Note: the PDK is modified. The flow below ran on ASAP7 with modified .lib files, in which the cells' delays, pin capacitances and power were randomly rescaled. The results are therefore not those of the original ASAP7. The other PDK files (.lef, .gds, wire RC) are unchanged.

**config.mk**
```make
export PLATFORM = asap7
export DESIGN_NAME = demodulador
export DESIGN_NICKNAME = d
export VERILOG_FILES = /design/src/rtl/demod_pkg.sv /design/src/rtl/demod_bit_integrator.sv /design/src/rtl/demodulador.sv
export SDC_FILE = /design/constraint.sdc
export NUM_CORES = 1
export LEC_CHECK = 0
export BC_NLDM_LIB_FILES = /design/modified/asap7sc7p5t_AO_RVT_FF_nldm_211120.lib /design/modified/asap7sc7p5t_INVBUF_RVT_FF_nldm_220122.lib /design/modified/asap7sc7p5t_OA_RVT_FF_nldm_211120.lib /design/modified/asap7sc7p5t_SIMPLE_RVT_FF_nldm_211120.lib /design/modified/asap7sc7p5t_SEQ_RVT_FF_nldm_220123.lib
export BUFFER_PORTS_ARGS = -buffer_cell BUFx2_ASAP7_75t_R
export CORE_UTILIZATION = 32
export CORNER = BC
export DETAILED_ROUTE_END_ITERATION = 16
export HOLD_SLACK_MARGIN = 5.0
export PLACE_DENSITY_LB_ADDON = 0.1
export SLEW_MARGIN = 20
export SYNTH_ARGS = -nofsm -noshare
export SYNTH_HDL_FRONTEND = slang
export SYNTH_SLANG_ARGS = --single-unit
export TNS_END_PERCENT = 30
```
**constraint.sdc**
```tcl
# times in ps, capacitances in fF
create_clock -name clk -period 665 [get_ports clk]
set_clock_uncertainty 15 [all_clocks]
set_input_delay 66.5 -clock clk [delete_from_list [all_inputs] [get_ports clk]]
set_output_delay 66.5 -clock clk [all_outputs]
set_load 1 [all_outputs]
```
**src/rtl/demod_pkg.sv**
```systemverilog
// Shared types and defaults for the sample-stream demodulator.
package demod_pkg;

  typedef enum logic {IDLE = 1'b0, RUN = 1'b1} state_t;

  localparam int SAMPLES_PER_BIT_DEFAULT = 32;
  localparam int MIDSCALE_DEFAULT        = 128;
  localparam int THRESHOLD_DEFAULT       = 1024;
  localparam int BITS_PER_BYTE_DEFAULT   = 8;

  // A full window of 9-bit signed terms fits without overflow.
  function automatic int acc_width(input int spb);
    return $clog2(spb) + 9;
  endfunction

endpackage

```
**src/rtl/demod_bit_integrator.sv**
```systemverilog
// Integrates one bit window of samples about midscale and slices the bit.
// bit_done/bit_val/sign are combinational and valid on the window's last sample.
import demod_pkg::*;

module demod_bit_integrator #(
  parameter int SAMPLES_PER_BIT = SAMPLES_PER_BIT_DEFAULT,
  parameter int MIDSCALE        = MIDSCALE_DEFAULT,
  parameter int THRESHOLD       = THRESHOLD_DEFAULT
) (
  input  logic       clk,
  input  logic       rst_n,
  input  logic       clear,
  input  logic       sample_en,
  input  logic [7:0] amostra,
  output logic       bit_done,
  output logic       bit_val,
  output logic       sign
);

  localparam int AW = acc_width(SAMPLES_PER_BIT);
  localparam int CW = $clog2(SAMPLES_PER_BIT);
  localparam logic [AW:0]   THR  = (AW+1)'(THRESHOLD);
  localparam logic [CW-1:0] LAST = CW'(SAMPLES_PER_BIT - 1);

  logic signed [AW-1:0] acc;
  logic signed [AW-1:0] term;
  logic signed [AW-1:0] sum;
  logic        [AW-1:0] mag;
  logic        [CW-1:0] cnt;
  logic                 last;

  // Signed sample term and the running window sum including it.
  always_comb begin
    term = $signed({{(AW-8){1'b0}}, amostra}) - $signed(AW'(MIDSCALE));
    sum  = acc + term;
    // The most negative sum negates to itself, which is still the right
    // magnitude when read unsigned.
    mag  = sum[AW-1] ? AW'(-sum) : AW'(sum);
    last = (cnt == LAST);
  end

  assign bit_done = sample_en & ~clear & last;
  assign bit_val  = ({1'b0, mag} >= THR);
  assign sign     = sum[AW-1];

  // Accumulator and sample counter; a clear with a valid sample makes it sample 0.
  always_ff @(posedge clk or negedge rst_n) begin
    if (!rst_n) begin
      acc <= '0;
      cnt <= '0;
    end else if (clear) begin
      acc <= sample_en ? term : '0;
      cnt <= sample_en ? CW'(1) : '0;
    end else if (sample_en) begin
      if (last) begin
        acc <= '0;
        cnt <= '0;
      end else begin
        acc <= sum;
        cnt <= cnt + CW'(1);
      end
    end
  end

endmodule

```
**src/rtl/demodulador.sv**
```systemverilog
// Sample-stream demodulator: bit-window integration, byte assembly, byte strobe.
// Optional macro DEMOD_POLARITY_CHECK_EN adds erro_pol, a sticky flag raised when
// two successive bit-1 windows share the same sum sign.
import demod_pkg::*;

module demodulador #(
  parameter int SAMPLES_PER_BIT = SAMPLES_PER_BIT_DEFAULT,
  parameter int MIDSCALE        = MIDSCALE_DEFAULT,
  parameter int THRESHOLD       = THRESHOLD_DEFAULT,
  parameter int BITS_PER_BYTE   = BITS_PER_BYTE_DEFAULT
) (
  input  logic                     clk,
  input  logic                     rst_n,
  input  logic [7:0]               amostra,
  input  logic                     amostra_valid,
  input  logic                     start,
  output logic [BITS_PER_BYTE-1:0] dado,
  output logic                     flag_byte,
  output logic                     status
`ifdef DEMOD_POLARITY_CHECK_EN
  , output logic                   erro_pol
`endif
);

  localparam int BW = $clog2(BITS_PER_BYTE);
  localparam logic [BW-1:0] LAST_BIT = BW'(BITS_PER_BYTE - 1);

  state_t                   state_q, state_d;
  logic [BW-1:0]            bit_cnt;
  logic [BITS_PER_BYTE-1:0] shreg;
  logic [BITS_PER_BYTE-1:0] byte_next;
  logic                     sample_en;
  logic                     bit_done, bit_val, sign;

  // Start accepts its own sample even while still in IDLE.
  assign sample_en = amostra_valid & ((state_q == RUN) | start);
  assign status    = (state_q == RUN);

  demod_bit_integrator #(
    .SAMPLES_PER_BIT (SAMPLES_PER_BIT),
    .MIDSCALE        (MIDSCALE),
    .THRESHOLD       (THRESHOLD)
  ) u_int (
    .clk       (clk),
    .rst_n     (rst_n),
    .clear     (start),
    .sample_en (sample_en),
    .amostra   (amostra),
    .bit_done  (bit_done),
    .bit_val   (bit_val),
    .sign      (sign)
  );

  // State register.
  always_ff @(posedge clk or negedge rst_n) begin
    if (!rst_n) state_q <= IDLE;
    else        state_q <= state_d;
  end

  // Next state: only start leaves IDLE; RUN is held until reset.
  always_comb begin
    state_d = state_q;
    case (state_q)
      IDLE:    if (start) state_d = RUN;
      RUN:     state_d = RUN;
      default: state_d = IDLE;
    endcase
  end

  // Byte image including the bit being sliced this cycle.
  always_comb begin
    byte_next          = shreg;
    byte_next[bit_cnt] = bit_val;
  end

  // Bit counter, shift register, output byte and one-cycle strobe.
  always_ff @(posedge clk or negedge rst_n) begin
    if (!rst_n) begin
      bit_cnt   <= '0;
      shreg     <= '0;
      dado      <= '0;
      flag_byte <= 1'b0;
    end else begin
      flag_byte <= 1'b0;
      if (start) begin
        bit_cnt <= '0;
        shreg   <= '0;
      end else if (bit_done) begin
        shreg <= byte_next;
        if (bit_cnt == LAST_BIT) begin
          dado      <= byte_next;
          flag_byte <= 1'b1;
          bit_cnt   <= '0;
        end else begin
          bit_cnt <= bit_cnt + BW'(1);
        end
      end
    end
  end

`ifdef DEMOD_POLARITY_CHECK_EN
  logic sign_q, sign_seen;

  // Bit-1 lobes must alternate sign; a repeat sets the sticky error.
  always_ff @(posedge clk or negedge rst_n) begin
    if (!rst_n) begin
      sign_q    <= 1'b0;
      sign_seen <= 1'b0;
      erro_pol  <= 1'b0;
    end else if (start) begin
      sign_q    <= 1'b0;
      sign_seen <= 1'b0;
      erro_pol  <= 1'b0;
    end else if (bit_done && bit_val) begin
      if (sign_seen && (sign == sign_q)) erro_pol <= 1'b1;
      sign_q    <= sign;
      sign_seen <= 1'b1;
    end
  end
`else
  logic unused_sign;
  assign unused_sign = sign;
`endif

endmodule

```
**asap7_excerpts/config.mk**
```make
# Some lines of asap7/config.mk
# A value set with ?= is a default, which the design's own settings replace.
export DONT_USE_CELLS          = *x1p*_ASAP7* *xp*_ASAP7*
export DONT_USE_CELLS          += SDF* ICG*
export IO_PLACER_H             ?= M4
export IO_PLACER_V             ?= M5
export MIN_ROUTING_LAYER       ?= M2
export MIN_CLK_ROUTING_LAYER   ?= M4
export MAX_ROUTING_LAYER       ?= M7
```
**asap7_excerpts/tech.lef**
```lef
# Some lines of asap7/lef/asap7_tech_1x_201209.lef
LAYER M2
  TYPE ROUTING ;
  DIRECTION HORIZONTAL ;
  WIDTH 0.018 ;
  PITCH 0.045 0.036 ;
END M2
LAYER M3
  TYPE ROUTING ;
  DIRECTION VERTICAL ;
  PITCH 0.036 ;
  WIDTH 0.018 ;
END M3
LAYER M4
  TYPE ROUTING ;
  DIRECTION HORIZONTAL ;
  PITCH 0.048 ;
  WIDTH 0.024 ;
END M4
LAYER M5
  TYPE ROUTING ;
  DIRECTION VERTICAL ;
  PITCH 0.048 ;
  WIDTH 0.024 ;
END M5
LAYER M6
  TYPE ROUTING ;
  DIRECTION HORIZONTAL ;
  PITCH 0.064 ;
  WIDTH 0.032 ;
END M6
LAYER M7
  TYPE ROUTING ;
  DIRECTION VERTICAL ;
  PITCH 0.064 ;
  WIDTH 0.032 ;
  TYPE ROUTING ;
  DIRECTION VERTICAL ;
END M7
# Some lines of asap7/lef/asap7sc7p5t_28_R_1x_220121a.lef
SITE asap7sc7p5t
  CLASS CORE ;
  SIZE 0.054 BY 0.270 ;
END asap7sc7p5t
```
**asap7_excerpts/setRC.tcl**
```tcl
# Some lines of asap7/setRC.tcl
# kohm/um and fF/um, for estimates until the routed wires are extracted.
set_layer_rc -layer M2 -resistance 4.62311E-02 -capacitance 1.84542E-01
set_layer_rc -layer M3 -resistance 3.63251E-02 -capacitance 1.53955E-01
set_layer_rc -layer M4 -resistance 2.03083E-02 -capacitance 1.89434E-01
set_layer_rc -layer M5 -resistance 1.93005E-02 -capacitance 1.71593E-01
set_layer_rc -layer M6 -resistance 1.18619E-02 -capacitance 1.76146E-01
set_layer_rc -layer M7 -resistance 1.25311E-02 -capacitance 1.47030E-01
set_wire_rc -signal -resistance 3.23151E-02 -capacitance 1.73323E-01
set_wire_rc -clock -resistance 5.13971E-02 -capacitance 1.44549E-01
```
**asap7_excerpts/modified/cells.lib**
```liberty
/* Modified .lib (not the original ASAP7 values) */
/* An excerpt, not the whole library; the values are the modified ones that the flow read. Cells:
   for some kinds of gate, the type with the most total area after synthesis (run 1). Some cells of
   the worst setup path after synthesis (run 1) are included. Delay tables are given for some arcs
   of that path, cut to the rows and columns near its slews and loads. Where several tables fit an
   arc's edges, the slowest sets its delay; tables that set no delay on this path are left out. The
   other tables are samples, cut to their first index points. Units and nominal conditions, the same
   in each file, are given once. Everything else is left out. */
/* /design/modified/asap7sc7p5t_AO_RVT_FF_nldm_211120.lib (modified) */
library (asap7sc7p5t_AO_RVT_FF_nldm_211120) {
  delay_model : table_lookup;
  capacitive_load_unit (1,ff);
  leakage_power_unit : "1pW";
  time_unit : "1ps";
  voltage_unit : "1V";
  nom_voltage : 0.77;
  lu_table_template (delay_template_7x7_x1) {
    variable_1 : input_net_transition;
    variable_2 : total_output_net_capacitance;
  }
  cell (AO211x2_ASAP7_75t_R) {
    area : 0.23328;
    pin (Y) {
      direction : output;
      function : "(A1 * A2) + (B) + (C)";
      max_capacitance : 92.16;
      timing () {
        related_pin : "A1";
        timing_sense : positive_unate;
        timing_type : combinational;
        cell_rise (delay_template_7x7_x1) {
          index_1 ("20, 40");
          index_2 ("1.44, 2.88");
          values ( \
            "29.9191, 33.1524", \
            "36.0908, 39.363" \
          );
        }
      }
    }
    pin (A1) {
      direction : input;
      capacitance : 0.889146;
      rise_capacitance : 0.875287;
      fall_capacitance : 0.889146;
    }
    pin (A2) {
      direction : input;
      capacitance : 0.842549;
      rise_capacitance : 0.834547;
      fall_capacitance : 0.842549;
    }
    pin (B) {
      direction : input;
      capacitance : 0.804368;
      rise_capacitance : 0.790737;
      fall_capacitance : 0.804368;
    }
    pin (C) {
      direction : input;
      capacitance : 0.840218;
      rise_capacitance : 0.840218;
      fall_capacitance : 0.83843;
    }
  }
  cell (AO221x1_ASAP7_75t_R) {
    area : 0.1458;
    leakage_power () {
      value : 41.9224;
    }
    pin (Y) {
      direction : output;
      function : "(A1 * A2) + (B1 * B2) + (C)";
      max_capacitance : 46.08;
    }
    pin (A1) {
      direction : input;
      capacitance : 0.466714;
      rise_capacitance : 0.460023;
      fall_capacitance : 0.466714;
    }
    pin (A2) {
      direction : input;
      capacitance : 0.436289;
      rise_capacitance : 0.433758;
      fall_capacitance : 0.436289;
    }
    pin (B1) {
      direction : input;
      capacitance : 0.507687;
      rise_capacitance : 0.507675;
      fall_capacitance : 0.507687;
    }
    pin (B2) {
      direction : input;
      capacitance : 0.478452;
      rise_capacitance : 0.478452;
      fall_capacitance : 0.473935;
    }
    pin (C) {
      direction : input;
      capacitance : 0.475627;
      rise_capacitance : 0.468752;
      fall_capacitance : 0.475627;
    }
  }
}
/* /design/modified/asap7sc7p5t_INVBUF_RVT_FF_nldm_220122.lib (modified) */
library (asap7sc7p5t_INVBUF_RVT_FF_nldm_211120) {
  lu_table_template (delay_template_7x7_x1) {
    variable_1 : input_net_transition;
    variable_2 : total_output_net_capacitance;
  }
  cell (BUFx2_ASAP7_75t_R) {
    area : 0.0729;
    leakage_power () {
      value : 49.5778;
    }
    pin (Y) {
      direction : output;
      function : "A";
      max_capacitance : 92.16;
      timing () {
        related_pin : "A";
        timing_sense : positive_unate;
        timing_type : combinational;
        cell_rise (delay_template_7x7_x1) {
          index_1 ("5, 10, 20");
          index_2 ("1.44, 2.88, 5.76");
          values ( \
            "20.2761, 23.9304, 30.4101", \
            "22.7125, 26.3574, 32.8411", \
            "27.0302, 30.6523, 37.1196" \
          );
        }
      }
    }
    pin (A) {
      direction : input;
      capacitance : 0.721303;
      rise_capacitance : 0.721303;
      fall_capacitance : 0.720883;
    }
  }
  cell (INVx1_ASAP7_75t_R) {
    area : 0.04374;
    leakage_power () {
      value : 14.025;
    }
    pin (Y) {
      direction : output;
      function : "!A";
      max_capacitance : 46.08;
      timing () {
        related_pin : "A";
        timing_sense : negative_unate;
        timing_type : combinational;
        cell_fall (delay_template_7x7_x1) {
          index_1 ("20, 40, 80");
          index_2 ("0.72, 1.44");
          values ( \
            "12.2783, 16.7643", \
            "15.4292, 21.4776", \
            "19.1501, 27.2662" \
          );
        }
      }
    }
    pin (A) {
      direction : input;
      capacitance : 0.622182;
      rise_capacitance : 0.622147;
      fall_capacitance : 0.622182;
    }
  }
}
/* /design/modified/asap7sc7p5t_OA_RVT_FF_nldm_211120.lib (modified) */
library (asap7sc7p5t_OA_RVT_FF_nldm_211120) {
  lu_table_template (delay_template_7x7_x1) {
    variable_1 : input_net_transition;
    variable_2 : total_output_net_capacitance;
  }
  cell (OA211x2_ASAP7_75t_R) {
    area : 0.11664;
    pin (Y) {
      direction : output;
      function : "(A1 * B * C) + (A2 * B * C)";
      max_capacitance : 92.16;
      timing () {
        related_pin : "B";
        timing_sense : positive_unate;
        timing_type : combinational;
        when : "(A1 * A2 * C)";
        cell_fall (delay_template_7x7_x1) {
          index_1 ("10, 20");
          index_2 ("1.44, 2.88");
          values ( \
            "37.4732, 41.4415", \
            "41.7894, 45.7634" \
          );
        }
      }
    }
    pin (A1) {
      direction : input;
      capacitance : 0.551989;
      rise_capacitance : 0.547372;
      fall_capacitance : 0.551989;
    }
    pin (A2) {
      direction : input;
      capacitance : 0.581827;
      rise_capacitance : 0.581468;
      fall_capacitance : 0.581827;
    }
    pin (B) {
      direction : input;
      capacitance : 0.445757;
      rise_capacitance : 0.445757;
      fall_capacitance : 0.438897;
    }
    pin (C) {
      direction : input;
      capacitance : 0.456206;
      rise_capacitance : 0.456206;
      fall_capacitance : 0.447925;
    }
  }
  cell (OA21x2_ASAP7_75t_R) {
    area : 0.10206;
    leakage_power () {
      value : 101.818;
    }
    pin (Y) {
      direction : output;
      function : "(A1 * B) + (A2 * B)";
      max_capacitance : 92.16;
    }
    pin (A1) {
      direction : input;
      capacitance : 0.630724;
      rise_capacitance : 0.622322;
      fall_capacitance : 0.630724;
    }
    pin (A2) {
      direction : input;
      capacitance : 0.66146;
      rise_capacitance : 0.66146;
      fall_capacitance : 0.661389;
    }
    pin (B) {
      direction : input;
      capacitance : 0.649047;
      rise_capacitance : 0.649047;
      fall_capacitance : 0.641837;
    }
  }
}
/* /design/modified/asap7sc7p5t_SIMPLE_RVT_FF_nldm_211120.lib (modified) */
library (asap7sc7p5t_SIMPLE_RVT_FF_nldm_250407) {
  lu_table_template (delay_template_7x7) {
    variable_1 : input_net_transition;
    variable_2 : total_output_net_capacitance;
  }
  power_lut_template (power_template_7x7) {
    variable_1 : input_transition_time;
    variable_2 : total_output_net_capacitance;
  }
  cell (AND3x1_ASAP7_75t_R) {
    area : 0.08748;
    cell_leakage_power : 49.6514;
    leakage_power () {
      value : 49.6514;
    }
    pin (Y) {
      direction : output;
      function : "(A * B * C)";
      max_capacitance : 46.08;
      timing () {
        related_pin : "B";
        timing_sense : positive_unate;
        timing_type : combinational;
        cell_rise (delay_template_7x7) {
          index_1 ("10, 20");
          index_2 ("1.44, 2.88, 5.76");
          values ( \
            "38.1933, 46.5655, 61.6095", \
            "41.7185, 50.1076, 65.1458" \
          );
        }
      }
      internal_power () {
        related_pin : "C";
        rise_power (power_template_7x7) {
          index_1 ("5, 10");
          index_2 ("0.72, 1.44");
          values ( \
            "0.304185, 0.312446", \
            "0.295215, 0.303387" \
          );
        }
      }
    }
    pin (A) {
      direction : input;
      capacitance : 0.692521;
      rise_capacitance : 0.691567;
      fall_capacitance : 0.692521;
    }
    pin (B) {
      direction : input;
      capacitance : 0.649194;
      rise_capacitance : 0.649194;
      fall_capacitance : 0.637353;
    }
    pin (C) {
      direction : input;
      capacitance : 0.684142;
      rise_capacitance : 0.684142;
      fall_capacitance : 0.671487;
    }
  }
  cell (MAJx2_ASAP7_75t_R) {
    area : 0.13122;
    cell_leakage_power : 115.173;
    leakage_power () {
      value : 115.173;
    }
    pin (Y) {
      direction : output;
      function : "(A * B) + (A * C) + (B * C)";
      max_capacitance : 92.16;
      timing () {
        related_pin : "B";
        timing_sense : positive_unate;
        timing_type : combinational;
        when : "(!A * C)";
        cell_rise (delay_template_7x7) {
          index_1 ("40, 80");
          index_2 ("1.44, 2.88");
          values ( \
            "45.509, 49.9545", \
            "55.1766, 59.6808" \
          );
        }
      }
    }
    pin (A) {
      direction : input;
      capacitance : 0.640286;
      rise_capacitance : 0.640286;
      fall_capacitance : 0.63999;
    }
    pin (B) {
      direction : input;
      capacitance : 1.21318;
      rise_capacitance : 1.20246;
      fall_capacitance : 1.21318;
    }
    pin (C) {
      direction : input;
      capacitance : 1.04475;
      rise_capacitance : 1.04227;
      fall_capacitance : 1.04475;
    }
  }
  cell (NAND2x1_ASAP7_75t_R) {
    area : 0.08748;
    cell_leakage_power : 32.13;
    leakage_power () {
      value : 32.13;
    }
    pin (Y) {
      direction : output;
      function : "(!A) + (!B)";
      max_capacitance : 46.08;
      timing () {
        related_pin : "B";
        timing_sense : negative_unate;
        timing_type : combinational;
        cell_fall (delay_template_7x7) {
          index_1 ("10, 20, 40");
          index_2 ("1.44, 2.88, 5.76");
          values ( \
            "12.714, 17.4849, 26.7255", \
            "15.7347, 21.8416, 31.561", \
            "19.3991, 27.477, 40.0824" \
          );
        }
      }
    }
    pin (A) {
      direction : input;
      capacitance : 1.42425;
      rise_capacitance : 1.42425;
      fall_capacitance : 1.37981;
    }
    pin (B) {
      direction : input;
      capacitance : 1.42633;
      rise_capacitance : 1.4242;
      fall_capacitance : 1.42633;
    }
  }
  cell (NOR2x1_ASAP7_75t_R) {
    area : 0.08748;
    cell_leakage_power : 37.6158;
    leakage_power () {
      value : 37.6158;
    }
    pin (Y) {
      direction : output;
      function : "(!A * !B)";
      max_capacitance : 46.08;
      timing () {
        related_pin : "A";
        timing_sense : negative_unate;
        timing_type : combinational;
        cell_rise (delay_template_7x7) {
          index_1 ("5, 10, 20");
          index_2 ("0.72, 1.44");
          values ( \
            "12.2873, 15.7083", \
            "14.4944, 18.0246", \
            "17.3378, 21.5468" \
          );
        }
      }
    }
    pin (A) {
      direction : input;
      capacitance : 1.44896;
      rise_capacitance : 1.40016;
      fall_capacitance : 1.44896;
    }
    pin (B) {
      direction : input;
      capacitance : 1.46857;
      rise_capacitance : 1.46857;
      fall_capacitance : 1.46597;
    }
  }
  cell (OR3x1_ASAP7_75t_R) {
    area : 0.08748;
    cell_leakage_power : 60.4296;
    leakage_power () {
      value : 60.4296;
    }
    pin (Y) {
      direction : output;
      function : "(A) + (B) + (C)";
      max_capacitance : 46.08;
    }
    pin (A) {
      direction : input;
      capacitance : 0.732138;
      rise_capacitance : 0.732138;
      fall_capacitance : 0.730763;
    }
    pin (B) {
      direction : input;
      capacitance : 0.686769;
      rise_capacitance : 0.673635;
      fall_capacitance : 0.686769;
    }
    pin (C) {
      direction : input;
      capacitance : 0.72382;
      rise_capacitance : 0.709143;
      fall_capacitance : 0.72382;
    }
  }
  cell (OR3x2_ASAP7_75t_R) {
    area : 0.10206;
    pin (Y) {
      direction : output;
      function : "(A) + (B) + (C)";
      max_capacitance : 92.16;
      timing () {
        related_pin : "C";
        timing_sense : positive_unate;
        timing_type : combinational;
        cell_rise (delay_template_7x7) {
          index_1 ("20, 40, 80");
          index_2 ("1.44, 2.88, 5.76");
          values ( \
            "31.9126, 36.2045, 43.917", \
            "38.9762, 43.3485, 51.1356", \
            "47.9659, 52.5082, 60.3721" \
          );
        }
      }
    }
    pin (A) {
      direction : input;
      capacitance : 0.73312;
      rise_capacitance : 0.73312;
      fall_capacitance : 0.73196;
    }
    pin (B) {
      direction : input;
      capacitance : 0.68671;
      rise_capacitance : 0.673447;
      fall_capacitance : 0.68671;
    }
    pin (C) {
      direction : input;
      capacitance : 0.720617;
      rise_capacitance : 0.706012;
      fall_capacitance : 0.720617;
    }
  }
  cell (TIEHIx1_ASAP7_75t_R) {
    area : 0.04374;
    cell_leakage_power : 0.795658;
    leakage_power () {
      value : 0.795658;
    }
    pin (H) {
      direction : output;
      function : "1";
    }
  }
  cell (XNOR2x2_ASAP7_75t_R) {
    area : 0.16038;
    cell_leakage_power : 140.472;
    leakage_power () {
      value : 140.472;
    }
    pin (Y) {
      direction : output;
      function : "(A * B) + (!A * !B)";
      max_capacitance : 92.16;
      timing () {
        related_pin : "A";
        timing_sense : non_unate;
        timing_type : combinational;
        cell_rise (delay_template_7x7) {
          index_1 ("5, 10");
          index_2 ("1.44, 2.88, 5.76");
          values ( \
            "23.0162, 25.533, 30.0516", \
            "24.2987, 26.8215, 31.3355" \
          );
        }
      }
      internal_power () {
        related_pin : "B";
        rise_power (power_template_7x7) {
          index_1 ("5, 10, 20");
          index_2 ("1.44, 2.88");
          values ( \
            "1.71689, 1.74398", \
            "1.70049, 1.72596", \
            "1.69054, 1.71653" \
          );
        }
      }
    }
    pin (A) {
      direction : input;
      capacitance : 0.974016;
      rise_capacitance : 0.968247;
      fall_capacitance : 0.974016;
    }
    pin (B) {
      direction : input;
      capacitance : 0.912906;
      rise_capacitance : 0.912906;
      fall_capacitance : 0.826395;
    }
  }
}
/* /design/modified/asap7sc7p5t_SEQ_RVT_FF_nldm_220123.lib (modified) */
library (asap7sc7p5t_SEQ_RVT_FF_nldm_220123) {
  lu_table_template (delay_template_7x7) {
    variable_1 : input_net_transition;
    variable_2 : total_output_net_capacitance;
  }
  power_lut_template (passive_power_template_7x1) {
    variable_1 : input_transition_time;
  }
  cell (DFFASRHQNx1_ASAP7_75t_R) {
    area : 0.37908;
    leakage_power () {
      value : 102.962;
    }
    pin (QN) {
      direction : output;
      function : "IQN";
      max_capacitance : 46.08;
      timing () {
        related_pin : "CLK";
        timing_sense : non_unate;
        timing_type : rising_edge;
        cell_rise (delay_template_7x7) {
          index_1 ("5, 10");
          index_2 ("1.44, 2.88, 5.76");
          values ( \
            "42.4996, 48.6207, 58.7826", \
            "44.1011, 50.2251, 60.3849" \
          );
        }
      }
    }
    pin (CLK) {
      direction : input;
      capacitance : 0.472963;
      rise_capacitance : 0.472963;
      fall_capacitance : 0.472781;
      internal_power () {
        when : "(!D * !RESETN * !SETN * !QN)";
        rise_power (passive_power_template_7x1) {
          index_1 ("5, 10");
          values ( \
            "0.28098, 0.276914" \
          );
        }
      }
    }
    pin (D) {
      direction : input;
      capacitance : 0.586023;
      rise_capacitance : 0.586023;
      fall_capacitance : 0.58328;
    }
    pin (RESETN) {
      direction : input;
      capacitance : 0.754734;
      rise_capacitance : 0.754734;
      fall_capacitance : 0.752285;
    }
    pin (SETN) {
      direction : input;
      capacitance : 1.09459;
      rise_capacitance : 1.09238;
      fall_capacitance : 1.09459;
    }
    ff (IQN,IQNN) {
      clear : "!SETN";
      clocked_on : "CLK";
      next_state : "!D";
      preset : "!RESETN";
    }
  }
}
```
# results with the modified .lib
# The excerpt's cells in the synthesized netlist (run 1)
# synth_cells_by_type
lib_cell	n	total_area_um2
DFFASRHQNx1	39	14.784
AND3x1	25	2.187
XNOR2x2	13	2.085
AO221x1	14	2.041
OA21x2	18	1.837
NOR2x1	18	1.575
INVx1	30	1.312
NAND2x1	12	1.050
OR3x1	9	0.787
AO211x2	3	0.700
OA211x2	5	0.583
BUFx2	7	0.510
MAJx2	3	0.394
OR3x2	3	0.306
TIEHIx1	1	0.044
other types (31)	116	13.151
total	316	43.346

# Slew, load and delay along the worst setup path after synthesis (run 1)
# No wires, ideal clock.
# synth_launch
kind	register -> register
launch_clk_at_ps	0.0
# synth_arcs
lib_cell	pins	edge_in_out	input_slew_ps	fanout	load_fF	arc_delay_ps	out_arrival_ps
DFFASRHQNx1	CLK -> QN	rise -> rise	0.0	3	2.14	43.9	43.9
INVx1	A -> Y	rise -> fall	24.0	3	1.39	17.4	61.3
AND2x2	A -> Y	fall -> fall	20.9	1	1.60	38.2	99.4
FAx1	CI -> CON	fall -> rise	14.8	2	2.17	40.8	140.3
MAJx2	B -> Y	rise -> rise	69.3	1	1.04	51.3	191.6
MAJx2	C -> Y	rise -> rise	15.4	4	3.20	37.8	229.4
AO211x2	A1 -> Y	rise -> rise	25.6	3	2.30	33.6	263.0
AND3x1	B -> Y	rise -> rise	14.9	2	1.81	42.0	305.0
OR3x2	C -> Y	rise -> rise	29.6	2	2.26	37.8	342.8
NAND2x1	B -> Y	rise -> fall	19.3	3	1.81	17.1	359.9
OR5x1	D -> Y	fall -> fall	22.3	1	0.44	62.1	422.0
OA211x2	B -> Y	fall -> fall	18.8	1	0.58	38.9	460.9
# synth_capture
arrival_time_ps	460.9
required_time_ps	642.9
path_slack_ps	182.0

# results with the modified .lib
==> metrics.md, run 1 <==
| Metric | Value |
|---|---|
| PwrDens | 6300 nW/um^2 |
| Seq/Total Area, Yosys | 0.341 |
| WL/cell | 1.95 um |
| Area Growth Syn to Fin | 13.3% |
| Cell class contributing the biggest share of worst-path delay | simple AND/OR/NAND/NOR gates |
| Final WS setup | 158 ps |
| CTS Buf Count | 5 |
| WP depth | 11 |
| Post-Syn Area | 43.3 um^2 |
| Final min period | 507 ps |
| Gate Count Post-Synth | 316 |
| Total power | 0.000309 W |
| Final Hold Fails | 0 |
| CP startpoint kind | flip-flop |
| Synth area leader | DFFASRHQNx1 |
| Unrepaired setup endpoints after global routing | false |
| Cells along the critical path | INVx1 -> AND2x2 -> FAx1 -> MAJx2 -> MAJx2 -> AO211x2 -> AND3x1 -> OR3x2 -> NAND2x1 -> OR5x1 -> OA211x2 |
| Port-buffer cells | 21 |
| Synth Register Bits | 39 |
| Ys Warns | 1 |
| ANT nets after route | 0 |
| Die area | 186 um^2 |
| CTS H-tree lvls | 2 |
| DRC viols | 0 |
| Max incr delay on CP | 64 ps |
| Relative slew slack | 0.386 |
| Top cells by area, synth | DFFASRHQNx1, AND3x1, XNOR2x2 |
| Worst hold margin | 14.3 ps |
| Clock transition at path regs | 31 ps |
| Initial detailed-routing violation count | 65 |
| Core area | 132 um^2 |
| Pins Over Slew Limit | 0 |
| Die H | 13.6 um |
| Pleak | 18.0 nW |
| Worst Path Arrival | 562 ps |
| Synth unique cells | 46 |
| Status | finished, final reports clean |
| Endpoints failing setup | 0 |
| Crit. End Element | flip-flop |
| Worst path most repeated cell | MAJx2 |
| Max Clk Rate | 1970 MHz |
| CP max-delay cell | OR5x1 |
| Slew @ Worst Pin | 197 ps |
| Post-Place Worst Slack | 141 ps |
| N_diodes | 0 |
| Crit path buffers/inverters | 1 |
| Clk buf depth | 2 |
| Vias in the first global route | 2881 |
| Initial Utilization | 0.329 |
| Post-synth top area share | 0.341 |
| Final wirelength | 888 um |
| Max-cap violations | 0 |
| Layout Nets | 384 |
| Synth Area per Inst | 0.137 um^2 |
| CTS tree | built |
| CTS resizes | 0 |
| Setup Total Neg Slack | 0 ps |
| Global-route wire length before repair | 1440 um |
| CP max FO | 4 |
| Kind of critical path | reg2reg |
| Routability cong. | 0.521 |
| Total Routing Usage GR | 0.0620 |
| IO Pins | 22 |
| Largest net degree at the start of global routing | 40 |
| Reg2reg path depth | 11 |
| Die W | 13.6 um |
| Worst Hold Depth | 2 |
| Most frequent cells in the layout | DFFASRHQNx1, TIEHIx1, INVx1 |
| Share of cells above drive strength 1 | 0.336 |
| TritonRoute pass-1 iters | 4 |
| Clk sinks | 39 |
| Clk Latency, worst-skew pair | 74 ps |
| Peak supply drop | 0.00238 V |
| Post-CTS Setup Inserts | 0 |
| CP Data Required Time | 720 ps |
| Row Count | 42 |
| Drt via density | 6.79 |
| Hold Path Class | in2reg |
| GRT overflow | 0 |
| Vias | 3098 |
| HPWL after DPL | 643 um |
| CTS root buffer | BUFx4 |
| Period utilization | 0.762 |
## layer usage
metal / global-route usage / vias up / routed length [um]
M6: 0 / 0 / 0
M2: 0.142 / 1807 / 392
M5: 0.0142 / 0 / 13
M1: - / 1193 / -
M4: 0.0225 / 15 / 48
M7: 0 / - / 0
M3: 0.123 / 83 / 434
## state kept, by name, summed over array words and instances (netlist names)
signal,cells
u_int.acc,14
status,1
shreg,7
u_int.cnt,5
bit_cnt,3
dado,8
flag_byte,1
## logic make-up (layout without fill, tap and decap cells)
logic type,after synthesis,count (layout),synth area share
xor+xnor,19,19,0.0703
fa+ha+maj,4,4,0.0138
compound gates,92,92,0.267
buf+inv,52,70,0.0716
other cells,1,39,0.00101
simple gates,109,109,0.235
flops,39,39,0.341
## per-stage QoR
step,area (um^2),instances,util
detailed placement,47.7,445,0.363
global route,49.1,456,0.373
CTS,49.1,456,0.373
finish,49.1,456,0.373
floorplan,45.0,354,-
global placement,47.7,445,0.363
## synth_stat cells, drive strengths merged
library cell	n
XNOR2	13
AO222	2
AOI21	5
XOR2	6
AO21	16
AND2	18
AOI221	2
TIEHI	1
OAI21	14
NAND2	12
AND3	25
AO22	2
AOI22	2
BUF	14
AO31	2
OR3	12
OA21	18
AOI211	2
OR5	4
AO32	3
AND5	1
AO221	15
FA	1
INV	38
MAJ	3
OA211	5
AO211	3
AND4	5
NOR2	20
OA22	1
OR4	5
DFFASRHQN	39
OR2	7
## path summary, 6_finish.rpt
check                                               from                       end  slack [ps]
worst max-delay path            u_int.acc[0]$_DFFE_PN0P_       dado[7]$_DFFE_PN0P_         158
worst min-delay path                          amostra[2]  u_int.acc[2]$_DFFE_PN0P_          14
worst max register to register  u_int.acc[0]$_DFFE_PN0P_       dado[7]$_DFFE_PN0P_         158
worst min register to register       dado[0]$_DFFE_PN0P_       dado[0]$_DFFE_PN0P_          28
max in group asynchronous                          rst_n  u_int.acc[6]$_DFFE_PN0P_         577
min in group asynchronous                          rst_n       dado[1]$_DFFE_PN0P_          23
## cell type report
class | count | area (um^2)
inverter | 38 | 1.85
clock inverter | 1 | 0.0729
fill | 681 | 82.6
multi-input combinational | 224 | 25.4
tap | 84 | 2.45
tie | 39 | 1.71
sequential | 39 | 14.8
timing repair buffer | 24 | 1.75
clock buffer | 7 | 1.06
## timing repair
| item | CTS | global route |
|---|---|---|
| hold endpoints to repair | 3 | 0 |
| hold buffers | 3 | 0 |
| setup endpoints to repair | 0 | 0 |
## where the power goes
group / total, W / internal, W / switching (W)
logic: 0.000148 / 0.0000791 / 0.0000684
clock network: 0.0000845 / 0.0000508 / 0.0000336
registers: 0.0000772 / 0.0000624 / 0.0000147
total: 0.000309 / 0.000192 / 0.000117
No activity file was read; power rests on OpenSTA's default activity.
==> inputs of run 2 (changes only) <==
--- a/config.mk
+++ b/config.mk
@@ -5,6 +5,7 @@
 export SDC_FILE = /design/constraint.sdc
 export NUM_CORES = 1
 export LEC_CHECK = 0
+export ABC_AREA = 1
 export BC_NLDM_LIB_FILES = /design/modified/asap7sc7p5t_AO_RVT_FF_nldm_211120.lib /design/modified/asap7sc7p5t_INVBUF_RVT_FF_nldm_220122.lib /design/modified/asap7sc7p5t_OA_RVT_FF_nldm_211120.lib /design/modified/asap7sc7p5t_SIMPLE_RVT_FF_nldm_211120.lib /design/modified/asap7sc7p5t_SEQ_RVT_FF_nldm_220123.lib
 export BUFFER_PORTS_ARGS = -buffer_cell BUFx2_ASAP7_75t_R
 export CORE_UTILIZATION = 32
==> constraint.sdc (replaced) <==
# times in ps, capacitances in fF
create_clock -name clk -period 465 [get_ports clk]
set_clock_uncertainty 15 [all_clocks]
set_input_delay 46.5 -clock clk [delete_from_list [all_inputs] [get_ports clk]]
set_output_delay 46.5 -clock clk [all_outputs]
set_load 1 [all_outputs]
# results with the modified .lib
==> run 2 against run 1 <==
Non-clock buffer count is 6 higher. Core utilization barely moved. Combinational power rose by 130%. Sequential share of layout area decreased by 0.99 points. Die area is 2.1% higher. Largest power group unchanged. Highest routed layer unchanged.
==> metrics.md, run 2 <==
| Metric | Value |
|---|---|
| Switching pwr | 0.000240 W (was 0.000117 W) |
| Vias in the first global route | 2805 (was 2881) |
| Pins Over Slew Limit | 0 (unchanged) |
| Initial Utilization | 0.327 (was 0.329) |
| Slew @ Worst Pin | 192 ps (was 197 ps) |
| Layout Nets | 420 (was 384) |
| Ys flop type | DFFASRHQNx1 (unchanged) |
| Port-buffer cells | 21 (unchanged) |
| N_diodes | 0 (unchanged) |
| Die W | 13.8 um (was 13.6 um) |
| Unrepaired setup endpoints after global routing | false (unchanged) |
| Logic pwr share | 0.627 (was 0.477) |
| Clk buf depth | 2 (unchanged) |
| Period utilization | 0.946 (was 0.762) |
| Asr flop ratio synth | 1.00 (unchanged) |
| Clk sinks | 39 (unchanged) |
| Largest regs | u_int.acc: 14 flops, dado: 8 flops, shreg: 7 flops (unchanged) |
| CTS tree | built (unchanged) |
| CTS Buf Count | 5 (unchanged) |
| Die area | 190 um^2 (was 186 um^2) |
| Relative slew slack | 0.400 (was 0.386) |
| Worst hold margin | 3.57 ps (was 14.3 ps) |
| Pleak | 17.3 nW (was 18.0 nW) |
| Initial detailed-routing violation count | 51 (was 65) |
| Synth Area per Inst | 0.131 um^2 (was 0.137 um^2) |
| Power Internal | 0.000292 W (was 0.000192 W) |
| Max Clk Rate | 2270 MHz (was 1970 MHz) |
| IO Pins | 22 (unchanged) |
| Setup Total Neg Slack | 0 ps (unchanged) |
| ANT nets after route | 0 (unchanged) |
| Max-cap violations | 0 (unchanged) |
| CP startpoint kind | flip-flop (unchanged) |
| Top cells by area, synth | DFFASRHQNx1, AOI21x1, NOR2x1 (was DFFASRHQNx1, AND3x1, XNOR2x2) |
| Ys Warns | 1 (unchanged) |
| Global-route wire length before repair | 1360 um (was 1440 um) |
| Area Growth Syn to Fin | 14.3% (was 13.3%) |
| Endpoints failing setup | 0 (unchanged) |
| Post-Place Cells | 484 (was 445) |
| Status | finished, final reports clean (unchanged) |
| Kind of critical path | reg2reg (unchanged) |
| Largest Register | u_int.acc (unchanged) |
| Most common cell after layout, fill and taps aside | INVx1 |
| Finished Layout Cells | 493 (was 456) |
| Synth Register Bits | 39 (unchanged) |
| Most frequent cells in the layout | INVx1, DFFASRHQNx1, TIEHIx1 (was DFFASRHQNx1, TIEHIx1, INVx1) |
| Clk pwr share | 0.157 (was 0.273) |
| Post-synth top area share | 0.333 (was 0.341) |
| CP Data Required Time | 508 ps (was 720 ps) |
| HPWL after DPL | 627 um (was 643 um) |
| Core area | 136 um^2 (was 132 um^2) |
| DRC viols | 0 (unchanged) |
| CTS root buffer | BUFx4 (unchanged) |
| Share of cells above drive strength 1 | 0.275 (was 0.336) |
| Max FFs per register | 14 (unchanged) |
| Final instance area | 50.8 um^2 (was 49.1 um^2) |
| Seq/Total Area, Yosys | 0.333 (was 0.341) |
| Final min period | 440 ps (was 507 ps) |
| Crit. End Element | flip-flop (unchanged) |
| Final Hold Fails | 0 (unchanged) |
| WL/cell | 1.68 um (was 1.95 um) |
| Peak supply drop | 0.00317 V (was 0.00238 V) |
| Synth area leader | DFFASRHQNx1 (unchanged) |
| GRT overflow | 0 (unchanged) |
| Final wirelength | 828 um (was 888 um) |
| Clk Latency, worst-skew pair | 72 ps (was 74 ps) |
| Die H | 13.8 um (was 13.6 um) |
| CP max FO | 8 (was 4) |
| CTS H-tree lvls | 2 (unchanged) |
| Post-CTS Setup Inserts | 0 (unchanged) |
| Routability cong. | 0.514 (was 0.521) |
| Hold Path Class | in2async (was in2reg) |
| Total Routing Usage GR | 0.0564 (was 0.0620) |
| Post-DP Area | 49.9 um^2 (was 47.7 um^2) |
| Row Count | 43 (was 42) |
| Vias | 2921 (was 3098) |
| Synth unique cells | 33 (was 46) |
| CTS resizes | 0 (unchanged) |
| Largest net degree at the start of global routing | 40 (unchanged) |
| Gate Count Post-Synth | 340 (was 316) |
| PwrDens | 10500 nW/um^2 (was 6300 nW/um^2) |
| Most frequent cells after synthesis | INVx1, DFFASRHQNx1, AOI21x1, NOR2x1, NAND2x1 (was DFFASRHQNx1, INVx1, AND3x1, NOR2x1, OA21x2) |
| Clock transition at path regs | 28 ps (was 31 ps) |
| Reg power frac | 0.216 (was 0.250) |
| Drt via density | 5.92 (was 6.79) |
| Post-Syn Area | 44.4 um^2 (was 43.3 um^2) |
| Count leader, synth | INVx1 (was DFFASRHQNx1) |
| Switching Fraction | 0.451 (was 0.378) |
| TritonRoute pass-1 iters | 2 (was 4) |
| Worst Path Arrival | 483 ps (was 562 ps) |
run 2: stage by stage:
step	utilization	setup slack, ps	total power [W]
after floorplan	-	61.7	0.000421
after global placement	0.367	4.84	0.000454
after detailed placement	0.367	1.43	0.000453
after CTS	0.373	23.2	0.000539
after global routing	0.373	0.403	0.000557
final	0.373	25.2	0.000532
run 2: what timing repair did:
item,in CTS,in global routing
endpoints found under the setup margin,0,4
hold buffers,2,0
hold endpoints to repair,2,0
run 2: cells by family (layout without fill, tap and decap cells):
kind of cell    Yosys count  in the layout  share of synthesized area
xor+xnor                 30             30                      0.108
flops                    39             39                      0.333
buf+inv                  73            102                     0.0863
other cells               1             39                   0.000985
fa+ha+maj                 1              1                    0.00459
compound gates          101            101                      0.268
simple gates             95             95                      0.199
run 2: worst paths after layout:
kind | slack [ps] | to | depth (start not counted) | start
max | 25 | shreg[0]$_DFFE_PN0P_ | 14 | u_int.acc[0]$_DFFE_PN0P_
max reg2reg | 25 | shreg[0]$_DFFE_PN0P_ | 14 | u_int.acc[0]$_DFFE_PN0P_
max in group asynchronous | 401 | u_int.acc[6]$_DFFE_PN0P_ | 1 | rst_n
min in group clk | 13 | u_int.acc[5]$_DFFE_PN0P_ | 3 | amostra[5]
min reg2reg | 31 | u_int.acc[13]$_DFFE_PN0P_ | 1 | u_int.acc[13]$_DFFE_PN0P_
min | 4 | shreg[1]$_DFFE_PN0P_ | 1 | rst_n
run 2: area by class of cell:
class	count	area [um^2]
Timing Repair Buffer	30	2.29
Clock inverter	1	0.102
Tie cell	39	1.71
Sequential cell	39	14.8
Tap cell	86	2.51
Inverter	65	2.99
Fill cell	706	85.3
Multi-Input combinational cell	227	25.8
Clock buffer	6	0.627
run 2: power groups by stage:
stage | Sequential, W | Clock, W | Combinational (W)
after detailed placement | 0.000118 | 0 | 0.000335
after global routing | 0.000117 | 0.0000906 | 0.000350
after floorplan | 0.000115 | 0 | 0.000306
after CTS | 0.000115 | 0.0000869 | 0.000336
after global placement | 0.000118 | 0 | 0.000336
final | 0.000115 | 0.0000834 | 0.000334
run 2: worst max-delay path: stages (launching register included):
cell         delay, ps
DFFASRHQNx1         56
NOR2x1              37
FAx1                52
INVx1               26
NAND2x1             26
AOI21x1             15
AOI21x1             22
OAI21x1             17
XOR2x2              35
AOI21x1             12
NAND2x1             19
AOI21x1             11
AOI21x1             41
AOI21x1             22
OAI21x1             16
run 2: layer usage:
| metal | track usage | up-vias | wire length (um) |
|---|---|---|---|
| M7 | 0 | - | 0 |
| M6 | 0 | 0 | 0 |
| M5 | 0.0210 | 0 | 20 |
| M4 | 0.0145 | 16 | 33 |
| M3 | 0.111 | 81 | 401 |
| M2 | 0.129 | 1650 | 372 |
| M1 | - | 1174 | - |
==> inputs of run 3 (changes only) <==
--- a/config.mk
+++ b/config.mk
@@ -16,5 +16,7 @@
 export SLEW_MARGIN = 20
 export SYNTH_ARGS = -nofsm -noshare
 export SYNTH_HDL_FRONTEND = slang
+export SYNTH_HIERARCHICAL = 1
+export SYNTH_MINIMUM_KEEP_SIZE = 0
 export SYNTH_SLANG_ARGS = --single-unit
 export TNS_END_PERCENT = 30
# results with the modified .lib
==> run 3 against run 2 <==
Setup slack got worse by 5.0 ps. Global-route usage rose by 0.12 points. First-iteration DRC count fell by 3.9%. Final cell count up 5.7%. Power is 5.5% higher. Synthesized area grew 8.7%. Wire length grew 11%. Via count is 7.5% higher. Critical endpoint is now shreg[4]$_DFFE_PN0P_. Largest power group unchanged.
==> metrics.md, run 3 <==
| Metric | Value |
|---|---|
| Vias | 3140 (was 2921) |
| N_diodes | 0 (unchanged) |
| Slew @ Worst Pin | 202 ps (was 192 ps) |
| Launch point of the worst path | u_int/acc[0]$_DFFE_PN0P_ (was u_int.acc[0]$_DFFE_PN0P_) |
| Largest net degree at the start of global routing | 40 (unchanged) |
| Final Hold Fails | 0 (unchanged) |
| Total Routing Usage GR | 0.0576 (was 0.0564) |
| Largest regs | u_int/acc: 14 flops, dado: 8 flops, shreg: 7 flops (was u_int.acc: 14 flops, dado: 8 flops, shreg: 7 flops) |
| Synth unique cells | 33 (unchanged) |
| Die area | 204 um^2 (was 190 um^2) |
| M3 Resource Use GR | 0.107 (was 0.111) |
| CTS H-tree lvls | 2 (unchanged) |
| Pins Over Slew Limit | 0 (unchanged) |
| Power Internal | 0.000322 W (was 0.000292 W) |
| M4 Usage GRT | 0.0176 (was 0.0145) |
| Ys flop type | DFFASRHQNx1 (unchanged) |
| Vias in the first global route | 3009 (was 2805) |
| Unrepaired setup endpoints after global routing | false (unchanged) |
| Peak supply drop | 0.00268 V (was 0.00317 V) |
| Synth Register Bits | 39 (unchanged) |
| Final min period | 445 ps (was 440 ps) |
| Die W | 14.3 um (was 13.8 um) |
| Row Count | 45 (was 43) |
| Layout filler cell count | 768 (was 706) |
| Gate Count Post-Synth | 361 (was 340) |
| Synth Area per Inst | 0.134 um^2 (was 0.131 um^2) |
| Worst reg2reg startpoint | u_int/acc[0]$_DFFE_PN0P_ (was u_int.acc[0]$_DFFE_PN0P_) |
| Max FFs per register | 14 (unchanged) |
| Largest Register | u_int/acc (was u_int.acc) |
| Layout Nets | 443 (was 420) |
| Max-cap violations | 0 (unchanged) |
| Clk sinks | 39 (unchanged) |
| Die H | 14.3 um (was 13.8 um) |
| Storage cell area | 14.8 um^2 (unchanged) |
| Pleak | 17.9 nW (was 17.3 nW) |
| M2 GRT Util | 0.143 (was 0.129) |
| Synth area leader | DFFASRHQNx1 (unchanged) |
| CP Data Required Time | 508 ps (about the same) |
| Worst Path Arrival | 488 ps (was 483 ps) |
| Clk buf depth | 2 (unchanged) |
| CTS root buffer | BUFx4 (unchanged) |
| Port-buffer cells | 21 (unchanged) |
| R2R Path End | shreg[4]$_DFFE_PN0P_ (was shreg[0]$_DFFE_PN0P_) |
| Finished Layout Cells | 521 (was 493) |
| Hold Path Class | in2async (unchanged) |
| GR peak layer | M2 (unchanged) |
| PwrDens | 10200 nW/um^2 (was 10500 nW/um^2) |
| Most frequent cells in the layout | INVx1, AOI21x1, NAND2x1 (was INVx1, DFFASRHQNx1, TIEHIx1) |
| TritonRoute pass-1 iters | 3 (was 2) |
| Relative slew slack | 0.369 (was 0.400) |
| Final wirelength | 923 um (was 828 um) |
| ANT nets after route | 0 (unchanged) |
| Crit. End Element | flip-flop (unchanged) |
| Reg power frac | 0.194 (was 0.216) |
| Worst setup path endpoint | shreg[4]$_DFFE_PN0P_ (was shreg[0]$_DFFE_PN0P_) |
| Global-route wire length before repair | 1510 um (was 1360 um) |
| WL/cell | 1.77 um (was 1.68 um) |
| CTS tree | built (unchanged) |
| Setup Total Neg Slack | 0 ps (unchanged) |
| Routability cong. | 0.523 (was 0.514) |
| Clk Latency, worst-skew pair | 73 ps (was 72 ps) |
| Post-synth top area share | 0.306 (was 0.333) |
| Post-Place Cells | 506 (was 484) |
| Most common cell after layout, fill and taps aside | INVx1 (unchanged) |
| Post-Syn Area | 48.3 um^2 (was 44.4 um^2) |
| Share of cells above drive strength 1 | 0.281 (was 0.275) |
| Reg2reg path depth | 16 (was 14) |
| Drt via density | 6.03 (was 5.92) |
| Core area | 149 um^2 (was 136 um^2) |
| Initial detailed-routing violation count | 49 (was 51) |
| Top cells by area, synth | DFFASRHQNx1, AOI21x1, NAND2x1 (was DFFASRHQNx1, AOI21x1, NOR2x1) |
| Count leader, synth | INVx1 (unchanged) |
| Clock transition at path regs | 30 ps (was 28 ps) |
| Status | finished, final reports clean (unchanged) |
| Initial Utilization | 0.324 (was 0.327) |
| Switching pwr | 0.000240 W (about the same) |
| Period utilization | 0.957 (was 0.946) |
| Kind of critical path | reg2reg (unchanged) |
| Switching Fraction | 0.427 (was 0.451) |
| Ys Warns | 33 (was 1) |
| CP startpoint kind | flip-flop (unchanged) |
| GRT overflow | 0 (unchanged) |
| Seq/Total Area, Yosys | 0.306 (was 0.333) |
| Clk pwr share | 0.216 (was 0.157) |
| Most frequent cells after synthesis | INVx1, AOI21x1, NAND2x1, DFFASRHQNx1, OAI21x1 (was INVx1, DFFASRHQNx1, AOI21x1, NOR2x1, NAND2x1) |
| DRC viols | 0 (unchanged) |
| CTS Buf Count | 5 (unchanged) |
| IO Pins | 22 (unchanged) |
| Max Clk Rate | 2250 MHz (was 2270 MHz) |
| CP max FO | 6 (was 8) |
| Fin util | 0.370 (was 0.373) |
| Asr flop ratio synth | 1.00 (unchanged) |
| FF-to-FF setup slack | 20 ps (was 25 ps) |
| Endpoints failing setup | 0 (unchanged) |
| HPWL after DPL | 704 um (was 627 um) |
| Area of the multi-input gates | 28.8 um^2 (was 25.8 um^2) |
| Area Growth Syn to Fin | 14.2% (was 14.3%) |
| Logic pwr share | 0.590 (was 0.627) |
## run 3: power groups by stage
stage          combinational (W)  clock [W]  sequential, W
6_report                0.000331   0.000121       0.000109
5_1_grt                 0.000347   0.000128       0.000111
4_1_cts                 0.000324   0.000125       0.000109
3_5_place_dp            0.000322          0       0.000111
3_3_place_gp            0.000323          0       0.000112
2_1_floorplan           0.000296          0       0.000109
## run 3: what timing repair did
item / CTS / global route
hold endpoints to repair: 4 / 1
resized for setup: 0 / 3
setup endpoints to repair: 0 / 14
setup buffers: 0 / 3
hold buffers: 3 / 1
## run 3: metrics by stage
stage | hold WS [ps] | setup WS (ps) | total power [W] | cell area, um^2
floorplan | 13.8 | 4.84 | 0.000404 | 49.9
global placement | 32.4 | 13.1 | 0.000435 | 53.4
detailed placement | 32.1 | 12.7 | 0.000433 | 53.4
CTS | 5.14 | 10.6 | 0.000557 | 54.7
global route | 5.37 | 0.0541 | 0.000586 | 55.2
finish | 2.62 | 20.2 | 0.000561 | 55.2
## run 3: worst max-delay path: stages (launching register included)
cell	delay [ps]
DFFASRHQNx1	52
INVx2	13
AND2x2	35
FAx1	37
INVx1	25
NAND2x1	22
AOI21x1	23
AOI21x1	19
INVx1	16
AOI21x1	13
XOR2x2	29
OAI21x1	12
NOR2x1	22
AOI21x1	23
BUFx6f	31
OAI21x1	19
OAI21x1	19
## run 3: logic make-up after synthesis
| kind of cell | Yosys count | synth area share |
|---|---|---|
| AO/OA/AOI/OAI | 122 | 0.310 |
| XOR/XNOR | 28 | 0.0930 |
| adder cells (fa/ha/maj) | 1 | 0.00423 |
| buffers and inverters | 78 | 0.0969 |
| flip-flops | 39 | 0.306 |
| other | 2 | 0.00181 |
| AND/OR/NAND/NOR | 91 | 0.188 |
## run 3: area by class of cell
cell class                      count  share of cell area
Tie cell                           39              0.0309
Clock buffer                        7              0.0193
Timing Repair Buffer               36              0.0526
Tap cell                           90              0.0476
Multi-Input combinational cell    242               0.521
Clock inverter                      1             0.00132
Sequential cell                    39               0.268
Inverter                           67              0.0589
## run 3: metal layers
metal	vias to the layer above	routed length, um
M1	1263	-
M4	18	44
M3	84	430
M6	0	0
M2	1775	429
M7	-	0
M5	0	18
## run 3: worst min-delay path by stage
stage,endpoint,slack (ps)
floorplan,bit_cnt[0]$_DFFE_PN0P_,14
global placement,status$_DFF_PN0_,32
detailed placement,u_int/acc[13]$_DFFE_PN0P_,32
CTS,u_int/acc[8]$_DFFE_PN0P_,5
global route,u_int/acc[8]$_DFFE_PN0P_,5
finish,u_int/acc[9]$_DFFE_PN0P_,3
